File: config.mk
export PLATFORM = asap7
export DESIGN_NAME = load_store_bus
export DESIGN_NICKNAME = d
export VERILOG_FILES = /design/src/rtl/load_store_bus.sv
export SDC_FILE = /design/constraint.sdc
export NUM_CORES = 1
export LEC_CHECK = 0
export ABC_AREA = 1
export BUFFER_PORTS_ARGS = -buffer_cell BUFx2_ASAP7_75t_R
export CAP_MARGIN = 10
export CORE_MARGIN = 1
export CORE_UTILIZATION = 54
export CORNER = WC
export CTS_BUF_LIST = BUFx8_ASAP7_75t_R BUFx16f_ASAP7_75t_R
export DETAILED_ROUTE_END_ITERATION = 8
export GPL_ROUTABILITY_DRIVEN = 0
export HOLD_SLACK_MARGIN = 5.0
export PLACE_DENSITY = 0.83
export SLEW_MARGIN = 15
export SYNTH_ARGS = -nofsm -noshare
export SYNTH_HDL_FRONTEND = slang
export SYNTH_SLANG_ARGS = --single-unit
File: constraint.sdc
# times in ps, capacitances in fF
create_clock -name clk -period 845 [get_ports clk]
set_input_delay 126.75 -clock clk [delete_from_list [all_inputs] [get_ports clk]]
set_output_delay 126.75 -clock clk [all_outputs]
set_load 0.5 [all_outputs]
File: src/rtl/load_store_bus.sv
// load_store_bus: MIPS load/store unit driving an Avalon-style memory bus with
// lane steering, load lane masking, alignment checks and a waitrequest timeout.
module load_store_bus #(
    parameter int MAX_WAIT = 255
) (
    input  logic        clk,
    input  logic        reset,
    input  logic        req_valid,
    input  logic [5:0]  opcode,
    input  logic [31:0] addr,
    input  logic [31:0] wdata,
    output logic [31:0] address,
    output logic        read,
    output logic        write,
    output logic [3:0]  byteenable,
    output logic [31:0] writedata,
    input  logic        waitrequest,
    input  logic [31:0] readdata,
    output logic        busy,
    output logic        done,
    output logic        error,
    output logic [31:0] readdata_eb,
    output logic [1:0]  lsb_bits,
    output logic [5:0]  opcode_q
);
    typedef enum logic [1:0] {IDLE, READ, WRITE, RESP} state_t;
    localparam int CW = $clog2(MAX_WAIT + 1);
    state_t state, state_n;
    logic [CW-1:0] wait_cnt;
    logic [31:0] addr_q, wdata_q;
    logic [5:0] op_q;
    logic err_q, is_load, is_store, misaligned, accept, active, timeout;
    always_comb begin
        is_load    = opcode inside {6'h20, 6'h21, 6'h23, 6'h24, 6'h25};
        is_store   = opcode inside {6'h28, 6'h29, 6'h2B};
        misaligned = (opcode[1:0] == 2'b01 && addr[0]) || (opcode[1:0] == 2'b11 && addr[1:0] != 2'b00);
        accept     = state == IDLE && req_valid && (is_load || is_store) && !misaligned;
        active     = state == READ || state == WRITE;
        timeout    = waitrequest && wait_cnt == CW'(MAX_WAIT - 1);
    end
    always_ff @(posedge clk or posedge reset)
        if (reset) state <= IDLE;
        else       state <= state_n;
    always_comb begin
        state_n = state;
        case (state)
            IDLE:        if (accept) state_n = is_load ? READ : WRITE;
            READ, WRITE: state_n = !waitrequest ? RESP : timeout ? IDLE : state;
            RESP:        state_n = IDLE;
            default:     state_n = IDLE;
        endcase
    end
    // Only accepted opcodes are latched, and all of them have bit 5 set, so a
    // cleared op_q yields no lanes and no store data.
    always_comb begin
        busy       = state != IDLE;
        done       = state == RESP;
        error      = err_q;
        read       = state == READ;
        write      = state == WRITE;
        address    = {addr_q[31:2], 2'b00};
        byteenable = !op_q[5]            ? 4'b0000 :
                     op_q[1:0] == 2'b00  ? 4'b0001 << addr_q[1:0] :
                     op_q[1:0] == 2'b01  ? (addr_q[1] ? 4'b1100 : 4'b0011) :
                     op_q[1:0] == 2'b11  ? 4'b1111 : 4'b0000;
        writedata  = op_q == 6'h28 ? {4{wdata_q[7:0]}} :
                     op_q == 6'h29 ? {2{wdata_q[15:0]}} :
                     op_q == 6'h2B ? wdata_q : 32'h0;
    end
    always_ff @(posedge clk or posedge reset) begin
        if (reset) begin
            addr_q      <= '0;
            wdata_q     <= '0;
            op_q        <= '0;
            wait_cnt    <= '0;
            err_q       <= 1'b0;
            readdata_eb <= '0;
            lsb_bits    <= '0;
            opcode_q    <= '0;
        end else begin
            err_q <= (state == IDLE && req_valid && !accept) || (active && timeout);
            if (accept) begin
                addr_q   <= addr;
                wdata_q  <= wdata;
                op_q     <= opcode;
                wait_cnt <= '0;
            end else if (active && waitrequest) begin
                wait_cnt <= wait_cnt + 1'b1;
            end
            if (state == READ && !waitrequest) begin
                readdata_eb <= readdata & {{8{byteenable[3]}}, {8{byteenable[2]}},
                                           {8{byteenable[1]}}, {8{byteenable[0]}}};
                lsb_bits    <= addr_q[1:0];
                opcode_q    <= op_q;
            end
        end
    end
endmodule

==> results of run 1 <==
[through the flow]
step / instance area [um2] / hold WS [ps] / util [%] / worst slack [ps]
finish: 123 / 30.5 / 69.7 / 106
global route: 123 / 25.8 / 69.7 / 85.1
CTS: 122 / 44.1 / 69.3 / 107
floorplan: 102 / 77.6 / - / 145
detailed placement: 116 / 81.7 / 65.7 / 229
global placement: 116 / 81.3 / 65.7 / 240
[worst register-to-register path: cells and delay by family, from the launching register on]
family / cells / stage delay [ps]
AO/OA/AOI/OAI: 3 / 119
buffers and inverters: 1 / 116
flip-flops: 1 / 136
AND/OR/NAND/NOR: 3 / 142
[routing by layer]
| layer | up-vias | track usage [%] |
|---|---|---|
| M7 | - | 0 |
| M5 | 0 | 5.24 |
| M1 | 2551 | - |
| M2 | 3498 | 23.1 |
| M6 | 0 | 0 |
| M3 | 444 | 17.5 |
| M4 | 147 | 3.52 |
[cells in the final DEF, fill, tap and decap left out]
master / n
OR2x2_ASAP7_75t_R: 4
INVx3_ASAP7_75t_R: 2
INVx1_ASAP7_75t_R: 125
INVx4_ASAP7_75t_R: 8
AOI22x1_ASAP7_75t_R: 3
NOR3x1_ASAP7_75t_R: 8
OR3x1_ASAP7_75t_R: 1
NAND3x1_ASAP7_75t_R: 3
NOR2x2_ASAP7_75t_R: 1
AO21x1_ASAP7_75t_R: 22
INVx2_ASAP7_75t_R: 5
TIEHIx1_ASAP7_75t_R: 121
DFFASRHQNx1_ASAP7_75t_R: 121
XOR2x2_ASAP7_75t_R: 1
XNOR2x2_ASAP7_75t_R: 1
BUFx8_ASAP7_75t_R: 2
OA21x2_ASAP7_75t_R: 7
BUFx2_ASAP7_75t_R: 218
OR4x1_ASAP7_75t_R: 9
OAI21x1_ASAP7_75t_R: 82
OAI22x1_ASAP7_75t_R: 32
NOR2x1_ASAP7_75t_R: 23
BUFx16f_ASAP7_75t_R: 18
AND3x1_ASAP7_75t_R: 17
BUFx5_ASAP7_75t_R: 5
NAND2x2_ASAP7_75t_R: 41
AND2x2_ASAP7_75t_R: 18
AOI21x1_ASAP7_75t_R: 8
NAND2x1_ASAP7_75t_R: 78
TIELOx1_ASAP7_75t_R: 2
[registers in the layout, summed over array words and instances, names as in the netlist]
| name | flops |
|---|---|
| wait_cnt | 8 |
| op_q | 6 |
| opcode_q | 6 |
| error | 1 |
| lsb_bits | 2 |
| addr_q | 32 |
| readdata_eb | 32 |
| wdata_q | 32 |
| state | 2 |
[kinds of logic after synthesis]
family                    after synthesis  synth area share (%)
AOI/OAI and AO/OA                     154                  18.8
xor gates and xnor gates                2                 0.331
buffers and inverters                 191                  11.7
DFF                                   121                  47.3
other                                   2                0.0902
and+or+nand+nor                       203                  21.8
[path summary, 6_finish.rpt]
kind,cells past startpoint,endpoint
max,7,writedata[30]
min,2,addr_q[25]
max reg2reg,7,addr_q[24]
min reg2reg,1,wdata_q[20]
max in group asynchronous,4,wdata_q[20]
min in group clk,3,addr_q[5]
[power breakdown]
| part | leakage [nW] | total (mW) | switching [mW] | internal (mW) |
|---|---|---|---|---|
| registers | 295 | 0.294 | 0.0593 | 0.234 |
| clock network | 134 | 0.176 | 0.0627 | 0.113 |
| logic | 763 | 0.269 | 0.134 | 0.134 |
[layout make-up]
class	instances	area, um2
Fill cell	924	53.5
Sequential cell	121	45.9
Multi-Input combinational cell	359	39.7
Timing Repair Buffer	225	17.1
Inverter	127	5.63
Clock buffer	18	5.48
Tie cell	123	5.38
Tap cell	98	2.86
Clock inverter	13	0.977
==> out/results.ini, run 1 <==
[pwr]
power_density_nw_per_um2=6000
power.leakage_nw=1190
power.ir.vdd_worst_uv=1760
design_power_total_mw=0.739

[clock_network]
ctsResizeCount=0
ctsLongestPathBuffers=2
clkTransAtPathRegs_ps=17
clockRootBuffer=BUFx8_ASAP7_75t_R
htreeDepth=4
tritoncts=built
number_of_buffers_created_by_cts=17
clk_latency_ps=111
post-cts-setup-buffer-count=0
ctsHoldBuffers=0
cts.sink_count=121

[finish]
area_growth_pct=26.8
layout_cell_share_with_drive_strength_beyond_1_pct=33.6
numnets_final=1080
number_of_inserted_diodes=0
fin_cells=1084

[floorplanning]
initial_core_util_pct=55.0
num_io_pins=219
die_w_um=15.4
die_area_um2=237
placement_rows=49
core_area_um2=176
die_h_um=15.4

[drt]
m2_length_um=694
detail-route-antenna-nets=0
via_count_normalized_by_instance_count=6.13
length_of_routed_m4_wiring_um=196
drc=0
drt_wl_total_um=1890
detailroute.wirelength.m3_um=846
maxUsedRoutingLayer=M5
drt_pass_1_iters=3
drt_iter0_drc=157
drt-wirelength-per-cell_um=1.74
num_vias=6640

[yosys]
synth_largest_area_cell=DFFASRHQNx1_ASAP7_75t_R
commonest_cells_in_the_netlist=INVx1_ASAP7_75t_R (125), DFFASRHQNx1_ASAP7_75t_R (121), OAI21x1_ASAP7_75t_R (82)
syn_avg_cell_area_um2=0.144
post-synth-top-count-cell=INVx1_ASAP7_75t_R
mappedNetlistArea_um2=97.0
post_synth_cell_types=29
share_of_the_synthesized_area_in_the_top_cell_type_pct=47.3
syn_inst=673
fraction_of_registers_with_async_set_reset_pct=100
ffs_latches_synth=121
ys_warn_count=1
ys.flop_type=DFFASRHQNx1_ASAP7_75t_R
top_cells_by_area_in_the_synthesized_netlist=DFFASRHQNx1_ASAP7_75t_R (47%), OAI21x1_ASAP7_75t_R (9.9%), NAND2x1_ASAP7_75t_R (7.0%), NAND2x2_ASAP7_75t_R (6.2%), INVx1_ASAP7_75t_R (5.6%)
synth.yosys.seq_area_share_pct=47.3

[setup_path]
cpPeakStageDelay_ps=130
cp-start-kind=register
cell_family_contributing_the_most_delay_on_the_critical_path=simple AND/OR/NAND/NOR gates
cp_cell_sequence=NAND2x1 -> NOR2x1 -> INVx1 -> NOR2x1 -> AOI22x1 -> NAND2x1 -> BUFx2
r2r_setup_slack_ps=288
critPathArrivalTime_ps=613
reg2reg_from=state[1]
critical_path_peak_fanout=15
timing.critical_path.slowest_stage_cell=INVx1_ASAP7_75t_R
critical_path.startpoint=op_q[2]
crit_required_ps=718
critical_path_class=register to primary output
cp.buffers_inverters=2
critPathCaptureType=primary output

[sta]
setup_tns_ps=0
endpoints_failing_hold=0
grt_setup_unrepaired=no
post-route-period-util_pct=87.5
finalCriticalPeriod_ps=739
tightestPinTransition_ps=283
relative_slew_slack_pct=11.7
fmaxAchievable_mhz=1350
timing.clock.skew_ps=8.38
setup_viol=0
final_max_slew_viol_count=0

[hold_path]
timing.hold.worst.class=primary input to asynchronous set/reset pin

[grt]
first_global_vias=6280
grt_start_max_net_pins=74
globalRoute.totalOverflow=0
global_route_wire_length_before_repair_um=3070
gr-usage-all-layers_pct=9.91

[placement]
dp_cells=1051
hpwlAfterDp_um=1480
numPortBuffers=216

[run_status]
run_status=finished clean

[run]
cap_violations=0

(Power assumes the default switching activity.)
==> inputs of run 2 (changes only) <==
==> constraint.sdc (replaced) <==
# times in ps, capacitances in fF
create_clock -name clk -period 845 [get_ports clk]
set_input_delay 126.75 -clock clk [delete_from_list [all_inputs] [get_ports clk]]
set_output_delay 126.75 -clock clk [all_outputs]
set_load 1 [all_outputs]
==> out/results.ini, run 2 (synthesized netlist as in run 1, its figures left out) <==
[setup_path]
timing.critical_path.slowest_stage_cell=INVx1_ASAP7_75t_R
reg2reg_from=state[1]
r2r_cells=7  ; unchanged
cell_family_contributing_the_most_delay_on_the_critical_path=simple AND/OR/NAND/NOR gates
critical_path_class=register to primary output
rr_endpoint=wdata_q[23]
critical_path.startpoint=op_q[2]
cp_cell_sequence=NAND2x1 -> NOR2x1 -> INVx1 -> NOR2x1 -> AOI22x1 -> NAND2x1 -> BUFx2
cpPeakStageDelay_ps=132  ; +2 ps
critPathCaptureType=primary output
critical_path_peak_fanout=15  ; unchanged
crit_required_ps=718  ; about the same
cp-start-kind=register
cp.buffers_inverters=2  ; unchanged
r2r_setup_slack_ps=248  ; -40 ps
critPathArrivalTime_ps=616  ; +4 ps

[grt]
gr-usage-m2_pct=23.2  ; +0.039 points
grt_start_max_net_pins=74  ; unchanged
globalRoute.totalOverflow=0  ; unchanged
grt_util_m4_pct=4.04  ; +0.52 points
global_route_wire_length_before_repair_um=3080  ; about the same
gr-usage-all-layers_pct=9.90  ; -0.015 points
busiest_layer=M2
m3_usage_pct=17.9  ; +0.38 points
first_global_vias=6197  ; -1.3%

[pwr]
power.leakage_nw=1200  ; +0.61%
power.ir.vdd_worst_uv=1890  ; +7.0%
power_density_nw_per_um2=6120  ; +2.0%

[floorplanning]
num_io_pins=219  ; unchanged
placement_rows=49  ; unchanged
die_h_um=15.4  ; unchanged
core_area_um2=176  ; unchanged
initial_core_util_pct=55.0  ; unchanged
die_area_um2=237  ; unchanged
die_w_um=15.4  ; unchanged

[sta]
finalCriticalPeriod_ps=743  ; +3.83 ps
fmaxAchievable_mhz=1350  ; -0.52%
timing.clock.skew_ps=8.38  ; +0.00301 ps
grt_setup_unrepaired=no
final_max_slew_viol_count=0  ; unchanged
tightestPinTransition_ps=252  ; -30.4 ps
post-route-period-util_pct=88.0  ; +0.45 points
setup_tns_ps=0  ; unchanged
setup_viol=0  ; unchanged
relative_slew_slack_pct=21.2  ; +9.5 points
endpoints_failing_hold=0  ; unchanged

[clock_network]
ctsHoldBuffers=0  ; unchanged
number_of_buffers_created_by_cts=17  ; unchanged
clk_latency_ps=110  ; about the same
post-cts-setup-buffer-count=0  ; unchanged
ctsLongestPathBuffers=2  ; unchanged
htreeDepth=4  ; unchanged
cts.sink_count=121  ; unchanged
clkTransAtPathRegs_ps=17  ; about the same
ctsResizeCount=0  ; unchanged
clockRootBuffer=BUFx8_ASAP7_75t_R
tritoncts=built

[finish]
reg_top3=addr_q x32, readdata_eb x32, wdata_q x32
most-common-layout-cells=BUFx2_ASAP7_75t_R (220), INVx1_ASAP7_75t_R (127), DFFASRHQNx1_ASAP7_75t_R (121), TIEHIx1_ASAP7_75t_R (121), OAI21x1_ASAP7_75t_R (82)
fin_cells=1087  ; +0.28%
final_common_cell=BUFx2_ASAP7_75t_R
area_growth_pct=27.1
numnets_final=1082  ; +0.19%
multiInputGateArea_um2=39.7  ; unchanged
seq_area_um2=45.9  ; unchanged
number_of_inserted_diodes=0  ; unchanged
nFillCells=961  ; +4.0%
layout_cell_share_with_drive_strength_beyond_1_pct=33.6  ; about the same

[placement]
hpwlAfterDp_um=1500  ; +0.79%
numPortBuffers=216  ; unchanged
dp_cells=1053  ; +0.19%

[hold_path]
timing.hold.worst.class=primary input to asynchronous set/reset pin

[drt]
drc=0  ; unchanged
detail-route-antenna-nets=0  ; unchanged
drt_pass_1_iters=4  ; +1
drt-wirelength-per-cell_um=1.75  ; +0.62%
drt_wl_total_um=1900  ; +0.90%
drt_iter0_drc=187  ; +19%
num_vias=6703  ; +0.95%
via_count_normalized_by_instance_count=6.17  ; +0.67%

[run_status]
run_status=finished clean

[run]
cap_violations=0  ; unchanged

-- run 2: metal layers --
layer,routed length (um),share of wire [%],vias to the layer above
M3,882,46,432
M1,-,-,2556
M7,0,0,-
M4,204,11,144
M5,120,6.3,2
M6,0,0,0
M2,695,37,3569
-- run 2: final cells by class --
cell class                      instances  area share, %
Sequential cell                       121           37.2
Multi-Input combinational cell        359           32.2
Timing Repair Buffer                  227           14.0
Clock buffer                           21           4.87
Inverter                              127           4.56
Tie cell                              123           4.36
Tap cell                               98           2.32
Clock inverter                         11          0.532
-- run 2: where the power goes --
part           internal, mW  switching [mW]
clock network         0.121          0.0598
logic                 0.134           0.146
registers             0.234          0.0595
-- run 2: worst max-delay path by stage --
stage                          endpoint  slack, ps  cells past startpoint
final                     writedata[30]        102                      7
after global routing      writedata[30]         72                      8
after CTS                 writedata[30]        107                      7
after detailed placement  writedata[30]        226                      7
after global placement    writedata[30]        235                      7
after floorplan               addr_q[0]        145                      1
-- run 2: stage by stage --
stage                     power [mW]  worst slack (ps)  hold WS (ps)  utilization [%]  instance area [um2]
after floorplan                0.494               145          77.6                -                  102
after global placement         0.574               235          81.3             65.8                  116
after detailed placement       0.578               226          82.1             65.8                  116
after CTS                      0.759               107          45.3             69.5                  123
after global routing           0.785              72.2          32.1             69.9                  123
final                          0.755               102          34.7             69.9                  123
==> inputs of run 3 (changes only) <==
--- a/config.mk
+++ b/config.mk
@@ -7,7 +7,6 @@
 export LEC_CHECK = 0
 export ABC_AREA = 1
 export BUFFER_PORTS_ARGS = -buffer_cell BUFx2_ASAP7_75t_R
-export CAP_MARGIN = 10
 export CORE_MARGIN = 1
 export CORE_UTILIZATION = 54
 export CORNER = WC
==> constraint.sdc (replaced) <==
# times in ps, capacitances in fF
create_clock -name clk -period 845 [get_ports clk]
set_input_delay 126.75 -clock clk [delete_from_list [all_inputs] [get_ports clk]]
set_output_delay 126.75 -clock clk [all_outputs]
set_load 10 [all_outputs]
==> out/results.ini, run 3 (synthesized netlist as in run 1, its figures left out) <==
[sta]
fmaxAchievable_mhz=1300  ; -3.6%
relative_slew_slack_pct=19.4  ; -1.8 points
final_max_slew_viol_count=0  ; unchanged
post-route-period-util_pct=91.2  ; +3.3 points
setup_viol=0  ; unchanged
timing.clock.skew_ps=8.02  ; -0.360 ps
setup_tns_ps=0  ; unchanged
finalCriticalPeriod_ps=771  ; +27.5 ps
grt_setup_unrepaired=no
tightestPinTransition_ps=258  ; +5.75 ps
endpoints_failing_hold=0  ; unchanged

[drt]
drt-wirelength-per-cell_um=1.76  ; +0.86%
detail-route-antenna-nets=0  ; unchanged
num_vias=6767  ; +0.95%
drt_wl_total_um=1910  ; +0.58%
drc=0  ; unchanged
via_count_normalized_by_instance_count=6.24  ; +1.2%
drt_iter0_drc=172  ; -8.0%
drt_pass_1_iters=5  ; +1

[clock_network]
htreeDepth=4  ; unchanged
clkTransAtPathRegs_ps=18  ; about the same
tritoncts=built
ctsLongestPathBuffers=2  ; unchanged
post-cts-setup-buffer-count=0  ; unchanged
number_of_buffers_created_by_cts=17  ; unchanged
clk_latency_ps=110  ; about the same
clockRootBuffer=BUFx8_ASAP7_75t_R
ctsHoldBuffers=0  ; unchanged
ctsResizeCount=0  ; unchanged
cts.sink_count=121  ; unchanged

[grt]
grt_start_max_net_pins=74  ; unchanged
gr-usage-all-layers_pct=10.0  ; +0.14 points
global_route_wire_length_before_repair_um=3130  ; +1.8%
globalRoute.totalOverflow=0  ; unchanged
first_global_vias=6331  ; +2.2%

[run_status]
run_status=finished clean

[floorplanning]
die_area_um2=237  ; unchanged
die_w_um=15.4  ; unchanged
num_io_pins=219  ; unchanged
die_h_um=15.4  ; unchanged
placement_rows=49  ; unchanged
core_area_um2=176  ; unchanged
initial_core_util_pct=55.0  ; unchanged

[pwr]
power_density_nw_per_um2=8020  ; +31%
power.leakage_nw=1190  ; -0.98%
power.ir.vdd_worst_uv=2090  ; +11%

[finish]
reg_top3=addr_q x32, readdata_eb x32, wdata_q x32
fin_cells=1084  ; -0.28%
numnets_final=1079  ; -0.28%
layout_cell_share_with_drive_strength_beyond_1_pct=33.7  ; +0.10 points
area_growth_pct=26.6
utilization_pct=69.6  ; -0.31 points
number_of_inserted_diodes=0  ; unchanged
final_common_cell=BUFx2_ASAP7_75t_R
most-common-layout-cells=BUFx2_ASAP7_75t_R (219), INVx1_ASAP7_75t_R (124), DFFASRHQNx1_ASAP7_75t_R (121), TIEHIx1_ASAP7_75t_R (121), OAI21x1_ASAP7_75t_R (82)

[hold_path]
hold_depth=3
timing.hold.worst.class=primary input to register

[placement]
hpwlAfterDp_um=1500  ; about the same
numPortBuffers=216  ; unchanged
dp_cells=1052  ; -0.095%

[setup_path]
r2r_cells=7  ; unchanged
critical_path_class=register to primary output
crit_required_ps=718  ; about the same
critPathArrivalTime_ps=644  ; +27 ps
critical_path_peak_fanout=15  ; unchanged
cp-start-kind=register
critPathCaptureType=primary output

[run]
cap_violations=0  ; unchanged

[run 3: cell types whose count changed in the layout (fill, tap and decap cells not counted), sizes merged]
cell	previous run	this run
BUF	248	243
INV	138	140
[run 3: path summary, 6_finish.rpt]
path / endpoint / slack, ps / from
worst min-delay path: wdata_q[22] / 47 / wdata[22]
min in group asynchronous: readdata_eb[27] / 57 / reset
worst max register to register: op_q[0] / 298 / state[1]
worst min register to register: wdata_q[20] / 81 / wdata_q[20]
max in group asynchronous: addr_q[22] / 557 / reset
worst max-delay path: writedata[30] / 74 / op_q[2]
[run 3: layer usage]
| metal | wire [um] | global-route usage (%) | part of all wire (%) |
|---|---|---|---|
| M7 | 0 | 0 | 0 |
| M4 | 210 | 3.95 | 11 |
| M2 | 682 | 22.6 | 36 |
| M5 | 130 | 4.69 | 6.8 |
| M3 | 888 | 18.6 | 46 |
| M6 | 0 | 0 | 0 |
[run 3: final cells by class]
| class | count | area, um2 |
|---|---|---|
| multi-input combinational | 359 | 39.7 |
| tap | 98 | 2.86 |
| fill | 927 | 53.7 |
| clock buffer | 19 | 5.66 |
| inverter | 127 | 5.63 |
| tie | 123 | 5.38 |
| timing repair buffer | 224 | 16.5 |
| sequential | 121 | 45.9 |
| clock inverter | 13 | 1.17 |
[run 3: worst max-delay path, cell delays in order (launching register included)]
cell	delay (ps)
DFFASRHQNx1_ASAP7_75t_R	107
NAND2x1_ASAP7_75t_R	34
NOR2x1_ASAP7_75t_R	67
INVx1_ASAP7_75t_R	131
NOR2x1_ASAP7_75t_R	77
AOI22x1_ASAP7_75t_R	40
NAND2x1_ASAP7_75t_R	18
BUFx2_ASAP7_75t_R	56
[run 3: through the flow]
step | hold slack [ps] | cell area [um2] | total power [mW] | setup WS (ps)
after global placement | 81.2 | 116 | 0.799 | 214
after detailed placement | 81.7 | 116 | 0.804 | 198
final | 47.5 | 123 | 0.984 | 74.3
after global routing | 42.1 | 123 | 1.01 | 49.0
after floorplan | 77.6 | 102 | 0.718 | 145
after CTS | 43.9 | 123 | 0.989 | 76.9
[run 3: where the power goes]
| group | switching [mW] | internal [mW] | leakage (nW) | total [mW] |
|---|---|---|---|---|
| clock | 0.0667 | 0.118 | 142 | 0.185 |
| sequential | 0.0595 | 0.234 | 295 | 0.294 |
| combinational | 0.368 | 0.137 | 750 | 0.506 |
| total | 0.494 | 0.489 | 1190 | 0.984 |
